$ cat src/rtl/mac_ctrl_pkg.sv
// Shared definitions for the MAC sequencer and the requantisation helpers.
//   state_e       : sequencer FSM states
//   rnd_const()   : round-half-up constant for a given number of fractional bits
//   sat_max/min() : signed saturation limits for a given result width
//   Rnd/SatMax/SatMin : the above for the default Q1.15 format
package mac_ctrl_pkg;

  typedef enum logic [2:0] {
    StIdle,
    StFetch,
    StIssueA,
    StIssue,
    StWait,
    StDone
  } state_e;

  localparam int unsigned DefDataWidth = 16;
  localparam int unsigned DefFracBits  = 15;

  function automatic longint rnd_const(input int unsigned frac_bits);
    return 64'sd1 <<< (frac_bits - 1);
  endfunction

  function automatic longint sat_max(input int unsigned data_width);
    return (64'sd1 <<< (data_width - 1)) - 64'sd1;
  endfunction

  function automatic longint sat_min(input int unsigned data_width);
    return -(64'sd1 <<< (data_width - 1));
  endfunction

  localparam longint Rnd    = rnd_const(DefFracBits);
  localparam longint SatMax = sat_max(DefDataWidth);
  localparam longint SatMin = sat_min(DefDataWidth);

endpackage

$ cat src/rtl/mac_seq_ctrl_if.sv
// Issue/result channel between the sequencer and a single mac_unit.
//   mac_en, mac_valid_in : issue strobes (sequencer -> MAC)
//   mac_a, mac_b         : signed operands
//   mac_acc_in           : running sum fed into the MAC
//   mac_acc_out          : MAC result (MAC -> sequencer)
//   mac_valid_out        : result valid
// master = sequencer side, slave = MAC side.
interface mac_seq_ctrl_if #(
  parameter int unsigned DATA_WIDTH = 16,
  parameter int unsigned ACC_WIDTH  = 40
);
  logic                         mac_en;
  logic                         mac_valid_in;
  logic signed [DATA_WIDTH-1:0] mac_a;
  logic signed [DATA_WIDTH-1:0] mac_b;
  logic signed [ACC_WIDTH-1:0]  mac_acc_in;
  logic signed [ACC_WIDTH-1:0]  mac_acc_out;
  logic                         mac_valid_out;

  modport master (
    output mac_en, mac_valid_in, mac_a, mac_b, mac_acc_in,
    input  mac_acc_out, mac_valid_out
  );

  modport slave (
    input  mac_en, mac_valid_in, mac_a, mac_b, mac_acc_in,
    output mac_acc_out, mac_valid_out
  );
endinterface

$ cat src/rtl/fxp_round_sat.sv
// Combinational requantiser: round half up, arithmetic shift by FRAC_BITS, saturate
// to a signed DATA_WIDTH result.
//   acc : signed accumulator input
//   res : rounded, saturated result
module fxp_round_sat
  import mac_ctrl_pkg::*;
#(
  parameter int unsigned ACC_WIDTH  = 40,
  parameter int unsigned DATA_WIDTH = 16,
  parameter int unsigned FRAC_BITS  = 15
) (
  input  logic signed [ACC_WIDTH-1:0]  acc,
  output logic signed [DATA_WIDTH-1:0] res
);
  // One guard bit so adding the rounding constant cannot overflow.
  localparam int unsigned SumWidth = ACC_WIDTH + 1;
  localparam logic signed [SumWidth-1:0] RndC = SumWidth'(rnd_const(FRAC_BITS));
  localparam logic signed [SumWidth-1:0] MaxC = SumWidth'(sat_max(DATA_WIDTH));
  localparam logic signed [SumWidth-1:0] MinC = SumWidth'(sat_min(DATA_WIDTH));

  logic signed [SumWidth-1:0] sum;
  logic signed [SumWidth-1:0] shifted;

  always_comb begin
    sum     = $signed({acc[ACC_WIDTH-1], acc}) + RndC;
    shifted = sum >>> FRAC_BITS;
    if (shifted > MaxC) begin
      res = MaxC[DATA_WIDTH-1:0];
    end else if (shifted < MinC) begin
      res = MinC[DATA_WIDTH-1:0];
    end else begin
      res = shifted[DATA_WIDTH-1:0];
    end
  end
endmodule

$ cat src/rtl/mac_seq_ctrl.sv
// Dot-product sequencer driving one mac_unit: fetches operand pairs from the input and
// weight buffers, issues one MAC op per tap, feeds the running sum back via mac_acc_in
// and returns a rounded, saturated Q1.15 result.
//   clk, rst_n                : clock, asynchronous active-low reset
//   start, len, base_x/base_w : job request (sampled in IDLE only), bias : Q1.15 bias
//   busy                      : FSM not in IDLE
//   rd_en, x_addr, w_addr     : buffer read port; x_data/w_data valid one cycle later
//   mac                       : issue/result channel to the mac_unit
//   res_valid/res_ready       : result handshake; res_data rounded result, res_acc raw sum
//   err                       : timeout on this job, sticky until the next accepted start
module mac_seq_ctrl
  import mac_ctrl_pkg::*;
#(
  parameter int unsigned DATA_WIDTH = 16,
  parameter int unsigned ACC_WIDTH  = 40,
  parameter int unsigned ADDR_WIDTH = 8,
  parameter int unsigned FRAC_BITS  = 15,
  parameter bit          PIPELINED  = 1'b1,
  parameter int unsigned TIMEOUT    = 16
) (
  input  logic                         clk,
  input  logic                         rst_n,
  input  logic                         start,
  input  logic [ADDR_WIDTH:0]          len,
  input  logic [ADDR_WIDTH-1:0]        base_x,
  input  logic [ADDR_WIDTH-1:0]        base_w,
  input  logic signed [DATA_WIDTH-1:0] bias,
  output logic                         busy,
  output logic                         rd_en,
  output logic [ADDR_WIDTH-1:0]        x_addr,
  output logic [ADDR_WIDTH-1:0]        w_addr,
  input  logic signed [DATA_WIDTH-1:0] x_data,
  input  logic signed [DATA_WIDTH-1:0] w_data,
  mac_seq_ctrl_if.master               mac,
  output logic                         res_valid,
  input  logic                         res_ready,
  output logic signed [DATA_WIDTH-1:0] res_data,
  output logic signed [ACC_WIDTH-1:0]  res_acc,
  output logic                         err
);
  localparam int unsigned CntWidth   = ADDR_WIDTH + 1;
  localparam int unsigned TimerWidth = $clog2(TIMEOUT + 1);

  state_e                       state_q;
  logic [CntWidth-1:0]          len_q, cnt_q, cnt_inc;
  logic [ADDR_WIDTH-1:0]        base_x_q, base_w_q;
  logic [ADDR_WIDTH-1:0]        x_addr_q, w_addr_q;
  logic signed [ACC_WIDTH-1:0]  acc_q, res_acc_q, bias_acc;
  logic signed [DATA_WIDTH-1:0] a_q, b_q;
  logic [TimerWidth-1:0]        wait_q;
  logic                         busy_q, rd_en_q, mac_en_q, res_valid_q, err_q;

  assign cnt_inc  = cnt_q + CntWidth'(1);
  assign bias_acc = $signed({{(ACC_WIDTH - DATA_WIDTH){bias[DATA_WIDTH-1]}}, bias}) <<< FRAC_BITS;

  always_ff @(posedge clk or negedge rst_n) begin
    if (!rst_n) begin
      state_q     <= StIdle;
      len_q       <= '0;
      cnt_q       <= '0;
      base_x_q    <= '0;
      base_w_q    <= '0;
      x_addr_q    <= '0;
      w_addr_q    <= '0;
      acc_q       <= '0;
      res_acc_q   <= '0;
      a_q         <= '0;
      b_q         <= '0;
      wait_q      <= '0;
      busy_q      <= 1'b0;
      rd_en_q     <= 1'b0;
      mac_en_q    <= 1'b0;
      res_valid_q <= 1'b0;
      err_q       <= 1'b0;
    end else begin
      rd_en_q  <= 1'b0;
      mac_en_q <= 1'b0;
      unique case (state_q)
        StIdle: begin
          if (start) begin
            len_q    <= len;
            base_x_q <= base_x;
            base_w_q <= base_w;
            acc_q    <= bias_acc;
            cnt_q    <= '0;
            err_q    <= 1'b0;
            busy_q   <= 1'b1;
            if (len == '0) begin
              state_q     <= StDone;
              res_acc_q   <= bias_acc;
              res_valid_q <= 1'b1;
            end else begin
              state_q  <= StFetch;
              rd_en_q  <= 1'b1;
              x_addr_q <= base_x;
              w_addr_q <= base_w;
            end
          end
        end
        StFetch: begin
          if (PIPELINED) begin
            state_q <= StIssueA;
          end else begin
            state_q  <= StIssue;
            mac_en_q <= 1'b1;
          end
        end
        StIssueA: begin
          a_q      <= x_data;
          b_q      <= w_data;
          mac_en_q <= 1'b1;
          state_q  <= StIssue;
        end
        StIssue: begin
          wait_q  <= '0;
          state_q <= StWait;
        end
        StWait: begin
          // A result on the timeout edge still counts as a result.
          if (mac.mac_valid_out) begin
            acc_q <= mac.mac_acc_out;
            cnt_q <= cnt_inc;
            if (cnt_inc == len_q) begin
              state_q     <= StDone;
              res_acc_q   <= mac.mac_acc_out;
              res_valid_q <= 1'b1;
            end else begin
              state_q  <= StFetch;
              rd_en_q  <= 1'b1;
              x_addr_q <= base_x_q + cnt_inc[ADDR_WIDTH-1:0];
              w_addr_q <= base_w_q + cnt_inc[ADDR_WIDTH-1:0];
            end
          end else if (wait_q == TimerWidth'(TIMEOUT - 1)) begin
            err_q       <= 1'b1;
            state_q     <= StDone;
            res_acc_q   <= acc_q;
            res_valid_q <= 1'b1;
          end else begin
            wait_q <= wait_q + TimerWidth'(1);
          end
        end
        StDone: begin
          if (res_ready) begin
            state_q     <= StIdle;
            res_valid_q <= 1'b0;
            busy_q      <= 1'b0;
          end
        end
        default: state_q <= StIdle;
      endcase
    end
  end

  // Unpipelined MAC takes operands straight from the buffer in the ISSUE cycle.
  if (PIPELINED) begin : g_pipe
    assign mac.mac_a = a_q;
    assign mac.mac_b = b_q;
  end else begin : g_nopipe
    assign mac.mac_a = (state_q == StIssue) ? x_data : '0;
    assign mac.mac_b = (state_q == StIssue) ? w_data : '0;
  end

  assign mac.mac_en       = mac_en_q;
  assign mac.mac_valid_in = mac_en_q;
  assign mac.mac_acc_in   = acc_q;

  assign busy      = busy_q;
  assign rd_en     = rd_en_q;
  assign x_addr    = x_addr_q;
  assign w_addr    = w_addr_q;
  assign res_valid = res_valid_q;
  assign res_acc   = res_acc_q;
  assign err       = err_q;

  fxp_round_sat #(
    .ACC_WIDTH (ACC_WIDTH),
    .DATA_WIDTH(DATA_WIDTH),
    .FRAC_BITS (FRAC_BITS)
  ) u_round_sat (
    .acc(res_acc_q),
    .res(res_data)
  );
endmodule

$ cat src/flat_wrapper.sv
// flat-port wrapper written by rule: the top's interface ports become plain ports
module mac_seq_ctrl_flat import mac_ctrl_pkg::*;
#(
  parameter int unsigned DATA_WIDTH = 16,
  parameter int unsigned ACC_WIDTH  = 40,
  parameter int unsigned ADDR_WIDTH = 8,
  parameter int unsigned FRAC_BITS  = 15,
  parameter bit          PIPELINED  = 1'b1,
  parameter int unsigned TIMEOUT    = 16
)
  (clk, rst_n, start, len, base_x, base_w, bias, busy, rd_en, x_addr, w_addr, x_data, w_data, res_valid, res_ready, res_data, res_acc, err, mac_mac_en, mac_mac_valid_in, mac_mac_a, mac_mac_b, mac_mac_acc_in, mac_mac_acc_out, mac_mac_valid_out);
  mac_seq_ctrl_if #(.DATA_WIDTH(DATA_WIDTH), .ACC_WIDTH(ACC_WIDTH)) mac_i ();
  input  logic clk;
  input  logic rst_n;
  input  logic start;
  input  logic [ADDR_WIDTH:0] len;
  input  logic [ADDR_WIDTH-1:0] base_x;
  input  logic [ADDR_WIDTH-1:0] base_w;
  input  logic signed [DATA_WIDTH-1:0] bias;
  output logic busy;
  output logic rd_en;
  output logic [ADDR_WIDTH-1:0] x_addr;
  output logic [ADDR_WIDTH-1:0] w_addr;
  input  logic signed [DATA_WIDTH-1:0] x_data;
  input  logic signed [DATA_WIDTH-1:0] w_data;
  output logic res_valid;
  input  logic res_ready;
  output logic signed [DATA_WIDTH-1:0] res_data;
  output logic signed [ACC_WIDTH-1:0] res_acc;
  output logic err;
  output wire logic [$bits(mac_i.mac_en)-1:0] mac_mac_en;
  output wire logic [$bits(mac_i.mac_valid_in)-1:0] mac_mac_valid_in;
  output wire logic [$bits(mac_i.mac_a)-1:0] mac_mac_a;
  output wire logic [$bits(mac_i.mac_b)-1:0] mac_mac_b;
  output wire logic [$bits(mac_i.mac_acc_in)-1:0] mac_mac_acc_in;
  input wire logic [$bits(mac_i.mac_acc_out)-1:0] mac_mac_acc_out;
  input wire logic [$bits(mac_i.mac_valid_out)-1:0] mac_mac_valid_out;
  assign mac_mac_en = mac_i.mac_en;
  assign mac_mac_valid_in = mac_i.mac_valid_in;
  assign mac_mac_a = mac_i.mac_a;
  assign mac_mac_b = mac_i.mac_b;
  assign mac_mac_acc_in = mac_i.mac_acc_in;
  assign mac_i.mac_acc_out = mac_mac_acc_out;
  assign mac_i.mac_valid_out = mac_mac_valid_out;
  mac_seq_ctrl #(.DATA_WIDTH(DATA_WIDTH), .ACC_WIDTH(ACC_WIDTH), .ADDR_WIDTH(ADDR_WIDTH), .FRAC_BITS(FRAC_BITS), .PIPELINED(PIPELINED), .TIMEOUT(TIMEOUT)) u_core (.clk(clk), .rst_n(rst_n), .start(start), .len(len), .base_x(base_x), .base_w(base_w), .bias(bias), .busy(busy), .rd_en(rd_en), .x_addr(x_addr), .w_addr(w_addr), .x_data(x_data), .w_data(w_data), .mac(mac_i), .res_valid(res_valid), .res_ready(res_ready), .res_data(res_data), .res_acc(res_acc), .err(err));
endmodule
$ cat config.mk
export PLATFORM = ihp-sg13g2
export DESIGN_NAME = mac_seq_ctrl_flat
export DESIGN_NICKNAME = d
export VERILOG_FILES = /design/src/rtl/mac_ctrl_pkg.sv /design/src/rtl/mac_seq_ctrl_if.sv /design/src/rtl/fxp_round_sat.sv /design/src/rtl/mac_seq_ctrl.sv /design/src/flat_wrapper.sv
export SDC_FILE = /design/constraint.sdc
export NUM_CORES = 1
export LEC_CHECK = 0
export BUFFER_PORTS_ARGS = -buffer_cell sg13g2_buf_2
export CAP_MARGIN = 20
export CORE_ASPECT_RATIO = 0.6
export CORE_MARGIN = 20
export CORE_UTILIZATION = 55
export CTS_CLUSTER_DIAMETER = 200
export DETAILED_ROUTE_END_ITERATION = 8
export MAX_ROUTING_LAYER = Metal4
export PLACE_DENSITY = 0.9
export REMOVE_ABC_BUFFERS = 1
export SETUP_SLACK_MARGIN = 0.2
export SKIP_CTS_REPAIR_TIMING = 1
export SLEW_MARGIN = 20
export SYNTH_ARGS = -nofsm -noshare
export SYNTH_HDL_FRONTEND = slang
export SYNTH_SLANG_ARGS = --single-unit
$ cat constraint.sdc
create_clock -name clk -period 2.6 [get_ports clk]
set_input_delay 0.52 -clock clk [delete_from_list [all_inputs] [get_ports clk]]
set_output_delay 0.52 -clock clk [all_outputs]
set_load 0.02 [all_outputs]
==> results of run 1 <==
==> cell families (layout without fill, tap and decap cells) <==
| kind of cell | Yosys count | after routing | synth area share, % |
|---|---|---|---|
| buf+inv | 147 | 529 | 7.19 |
| simple gates | 309 | 309 | 15.1 |
| compound gates | 294 | 294 | 16.4 |
| flops | 175 | 175 | 49.0 |
| mux | 79 | 79 | 8.19 |
| xor+xnor | 50 | 50 | 4.15 |
==> path summary, 6_finish.rpt <==
check | start | end | slack (ps) | depth (start not counted)
worst max register to register | u_core.cnt_q[1] | u_core.x_addr[6] | 410 | 9
min in group asynchronous | rst_n | u_core.mac.mac_b[5] | 450 | 1
worst min-delay path | u_core.wait_q[4] | u_core.wait_q[4] | 280 | 1
max in group asynchronous | rst_n | u_core.w_addr[3] | 1400 | 4
worst max-delay path | u_core.res_acc[15] | res_data[6] | 90 | 12
worst min register to register | u_core.wait_q[4] | u_core.wait_q[4] | 280 | 1
==> critical path, cell delays in order (launching register included) <==
cell      delay (ps)
dfrbpq_2         210
and4_2           200
nand4_1          100
buf_2            110
nor3_2            90
and2_2           150
nand4_1          140
buf_2            120
nand2_2           70
a21oi_2           90
buf_8            100
o21ai_1          110
buf_2            140
==> metal layers <==
metal	GRT usage (%)	up-vias	routed length [um]
Metal1	-	4526	-
Metal2	29.2	4349	23300
Metal3	19.6	388	20700
Metal4	0.0460	0	1630
Metal5	-	-	0
==> metrics by stage <==
stage | utilization (%) | std cells | TNS, ps | hold WS, ps
final | 71.4 | 1436 | 0 | 281
after global routing | 71.4 | 1436 | -326 | 290
after CTS | 70.6 | 1417 | -2260 | 278
after detailed placement | 65.4 | 1353 | 0 | 271
after global placement | 65.4 | 1353 | 0 | 268
after floorplan | - | 959 | -93350 | 258
==> state kept, by name, indices dropped and copies added (netlist names), 5 cells and up <==
| signal | flops |
|---|---|
| u_core.mac.mac_b | 16 |
| u_core.mac.mac_a | 16 |
| u_core.wait_q | 5 |
| u_core.base_w_q | 8 |
| u_core.base_x_q | 8 |
| u_core.len_q | 9 |
| u_core.res_acc | 40 |
| u_core.mac.mac_acc_in | 40 |
| u_core.cnt_q | 9 |
| u_core.w_addr | 8 |
| u_core.x_addr | 8 |
==> cell usage after synthesis (3+ instances only) <==
master and n:
dfrbpq_1 175, o21ai_1 129, a21oi_1 108, mux2_1 79
nor2_1 79, buf_1 72, nand2_1 68, inv_1 52
nand3_1 44, xnor2_1 33, nor3_1 30, a21o_1 22
nor2b_1 20, nand2b_1 19, a22oi_1 18, xor2_1 17
a221oi_1 12, and2_1 11, buf_8 10, nand4_1 9
nor4_1 8, buf_2 6, a21oi_2 5, buf_4 5
nand2_2 4, or2_1 4, and3_1 3, nand3b_1 3
==> layout make-up <==
class                   instances  area [um^2]  share of cell area (%)
multi-input cells             732         7670                    35.3
clock inverters                15         81.6                   0.376
flip-flops and latches        175         8580                    39.5
repair buffers                413         3590                    16.5
inverters                      52          283                    1.30
clock buffers                  49         1500                    6.93
==> report_power, final <==
part           switching (uW)  internal [uW]  total [uW]
logic                    2330           1750        4080
registers                 619           5210        5820
clock network             921           1840        2760
==> results.cfg, run 1 <==
[run_status]
run_status = complete, but fails checks
violations = fanout limit

[timing]
setup_violations = 0
drv_fanout = 1
clock_skew_ps = 6.45
rsz0062_at_grt = true
hold_violations = 0
worst_slack_ps = 85.2
relSlewSlack_pct = 81.0
worst_pin_slew_ps = 478
drv_slew = 0
finalCriticalPeriod_ps = 2510
fmax_mhz = 398
finalCritPeriodShare_pct = 96.7

[worst_setup_path]
crit_fanout = 6
cp_data_required_time_ps = 2080
start_kind = flop
crit_arrival_ps = 1990
worstSetupPathType = reg -> out
cp-end-kind = output port

[final_layout]
finalInstanceArea_mm2 = 0.0217
antenna_cells = 0
final_cell_mix = buf_2 (272), dfrbpq_1 (171), buf_1 (134)
area.growth.synth_to_final_pct = 24.0
final_nets = 1541
drive_gt1_share_pct = 24.1
layout_commonest_cell = buf_2
fillers = 1357

[yosys]
synth_area_leaders = dfrbpq_1 (49%), mux2_1 (8.2%), o21ai_1 (6.7%), a21oi_1 (5.6%), nor2_1 (3.3%)
yosys.cell_types.count = 34
synth_top_area_share_pct = 49.0
synthFlopType = dfrbpq_1
synthCells = 1054
avgSynthCellArea_um2 = 16.6
ys_warn_count = 1
seq_area_frac_synth_pct = 49.0
ys_ff_latch = 175
netlist_area_mm2 = 0.0175
synth_top_cell_by_area = dfrbpq_1

[job]
maxCapViolations = 0

[power]
p_per_area_mw_per_mm2 = 584
irDropWorstVdd_mv = 19.0
power_leakage_uw = 0.707
power_uw = 12700

[clock_tree]
cts-root-buf = buf_8
clockBufferDepth = 3
h-tree-depth = 5
path_clk_slew_ps = 30
clock_latency_ps = 360
cts_tree = done
cts.sinks = 175
numCtsBuffers = 49

[place]
gp_congestion = 0.748
placed_area_mm2 = 0.0199
io_buffer_count = 267
dpl.hpwl_mm = 35.9
pre_cts_slack_ps = 96.6

[grt]
antenna_found_initial = 0
grt_max_degree = 17
grt_pass1_vias = 9150
grt_overflow = 0
grtUsageTotal_pct = 16.6
grt_pass1_wl_mm = 66.8

[floorplan]
start_util_pct = 57.5
die_h_um = 178
rows = 35
die_x_um = 270
fp.coreArea_mm2 = 0.0304
io_pins = 268
tap_cells = 0
die_area_mm2 = 0.0482

[routing]
dr.pass1.iters = 5
first_iter_violations = 724
drc = 0
ant_nets = 0
wl_per_cell_um = 31.8
drt-vias-per-instance = 6.45
routed_wl_mm = 45.7
vias = 9263

[worst_hold_path]
hold_class = reg -> reg
No activity file was read; power rests on OpenSTA's default activity.
==> run 2: changes to the inputs <==
--- a/config.mk
+++ b/config.mk
@@ -5,7 +5,7 @@
 export SDC_FILE = /design/constraint.sdc
 export NUM_CORES = 1
 export LEC_CHECK = 0
-export BUFFER_PORTS_ARGS = -buffer_cell sg13g2_buf_2
+export BUFFER_PORTS_ARGS = -buffer_cell sg13g2_buf_4
 export CAP_MARGIN = 20
 export CORE_ASPECT_RATIO = 0.6
 export CORE_MARGIN = 20
@@ -20,4 +20,5 @@
 export SLEW_MARGIN = 20
 export SYNTH_ARGS = -nofsm -noshare
 export SYNTH_HDL_FRONTEND = slang
+export SYNTH_HIERARCHICAL = 1
 export SYNTH_SLANG_ARGS = --single-unit
==> results.cfg, run 2 <==
[timing]
drv_fanout = 1
worst_slack_ps = 289
fmax_mhz = 433
setup_violations = 0
drv_slew = 0
rsz0062_at_grt = false
hold_violations = 0
finalCriticalPeriod_ps = 2310
finalCritPeriodShare_pct = 88.9
hold-worst-slack_ps = 277
worst_pin_slew_ps = 467
relSlewSlack_pct = 81.4
clock_skew_ps = 13.1

[grt]
grt_pass1_vias = 8943
grt_pass1_wl_mm = 66.2
grt_overflow = 0
antenna_found_initial = 0
grt_max_degree = 17
grtUsageTotal_pct = 16.6

[routing]
drt-vias-per-instance = 6.43
vias = 8811
drc = 0
metal4_length_mm = 1.51
first_iter_violations = 538
dr_wl_metal3_mm = 20.7
dr.pass1.iters = 5
routed_wl_mm = 44.7
ant_nets = 0
wl_metal2_mm = 22.5
wl_per_cell_um = 32.6

[worst_hold_path]
holdPathStages = 1
hold_class = reg -> reg

[worst_setup_path]
cp_data_required_time_ps = 2080
start_kind = flop
worstSetupPathType = reg -> out
crit_fanout = 7
cp-end-kind = output port
ff2ff_path_depth = 11
crit_arrival_ps = 1790

[final_layout]
drive_gt1_share_pct = 25.6
antenna_cells = 0
final_cell_mix = buf_4 (268), dfrbpq_1 (175), buf_1 (114)
area.growth.synth_to_final_pct = 32.0
fillers = 1166
final_nets = 1475
multiInputGateArea_mm2 = 0.00774
seq_area_mm2 = 0.00857
fin_util_pct = 75.8
layout_commonest_cell = buf_4

[power]
power_switching_uw = 4030
power_frac_comb_pct = 35.2
irDropWorstVdd_mv = 10.4
seqPwrFrac_pct = 44.2
pwr-share-clk_pct = 20.6
intPower_uw = 9350
power_leakage_uw = 0.685
netSwitchingFraction_pct = 30.1
p_per_area_mw_per_mm2 = 582

[clock_tree]
clockBufferDepth = 3
h-tree-depth = 5
numCtsBuffers = 49
cts_tree = done
cts-root-buf = buf_8
cts.sinks = 175
clock_latency_ps = 370
path_clk_slew_ps = 30

[floorplan]
die_x_um = 270
tap_cells = 0
rows = 35
start_util_pct = 57.4
die_area_mm2 = 0.0480
fp.coreArea_mm2 = 0.0304
die_h_um = 178
io_pins = 268

[run_status]
violations = fanout limit
run_status = complete, but fails checks

[yosys]
ys_ff_latch = 175
synthFlopType = dfrbpq_1
synth.top_cells.by_count = dfrbpq_1 (175), mux2_1 (104), o21ai_1 (102)
synth_most_common_cell = dfrbpq_1
synth_top_area_share_pct = 49.2
synthCells = 998
seq_area_frac_synth_pct = 49.2
ys_warn_count = 5
netlist_area_mm2 = 0.0174
synth_area_leaders = dfrbpq_1 (49%), mux2_1 (11%), o21ai_1 (5.3%), a21oi_1 (4.7%), nand2_1 (3.0%)
avgSynthCellArea_um2 = 17.5
synth_top_cell_by_area = dfrbpq_1
yosys.cell_types.count = 36

[place]
io_buffer_count = 267
pre_cts_slack_ps = 286
dpl.hpwl_mm = 35.5
gp_congestion = 0.770

[job]
maxCapViolations = 0
## run 2: power groups by stage
| stage | clock, uW | combinational, uW | sequential, uW |
|---|---|---|---|
| after floorplan | 0 | 2040 | 6220 |
| after global placement | 0 | 4510 | 5880 |
| after detailed placement | 0 | 4670 | 5910 |
| after CTS | 2760 | 4710 | 5900 |
| after global routing | 2880 | 5040 | 6010 |
| final | 2750 | 4710 | 5920 |
## run 2: cell type report
cell class,count,area share [%]
Clock buffer,49,6.54
Multi-Input combinational cell,698,33.7
Sequential cell,175,37.3
Timing Repair Buffer,398,21.3
Inverter,35,0.852
Clock inverter,15,0.355
## run 2: worst max-delay path, stage by stage (launching register included)
cell	delay, ps
dfrbpq_1	240
nand4_1	140
buf_4	120
buf_1	130
nor4_1	280
xor2_1	170
o21ai_1	60
a21oi_1	140
buf_4	150
## run 2: path summary, 6_finish.rpt
path	slack, ps	endpoint	startpoint
worst min register to register	280	u_core/wait_q[4]	u_core/wait_q[4]
worst max-delay path	290	res_data[12]	u_core/res_acc[14]
worst max register to register	370	u_core/res_acc[18]	u_core/cnt_q[2]
worst min-delay path	280	u_core/wait_q[4]	u_core/wait_q[4]
min in group asynchronous	510	u_core/mac.mac_b[0]	rst_n
max in group asynchronous	1450	u_core/mac.mac_acc_in[39]	rst_n
## run 2: metrics by stage
step,power (uW),setup TNS (ps),cell area (um^2),std cells
after floorplan,8260,-42370,16500,908
after global placement,10400,0,21300,1298
after detailed placement,10600,0,21300,1298
after CTS,13400,0,22900,1362
after global routing,13900,0,23000,1370
final,13400,0,23000,1370
## run 2: routing by layer
| metal | vias to the layer above | part of all wire (%) | GRT usage (%) |
|---|---|---|---|
| Metal5 | - | 0 | - |
| Metal4 | 0 | 3.4 | 0.120 |
| Metal3 | 293 | 46 | 19.6 |
| Metal2 | 4187 | 50 | 29.1 |
| Metal1 | 4331 | - | - |
## run 2: logic make-up after synthesis
group,synth area share (%)
and+or+nand+nor,14.6
muxes,10.8
buffers and inverters,6.40
xor gates and xnor gates,4.16
AOI/OAI and AO/OA,14.8
DFF,49.2
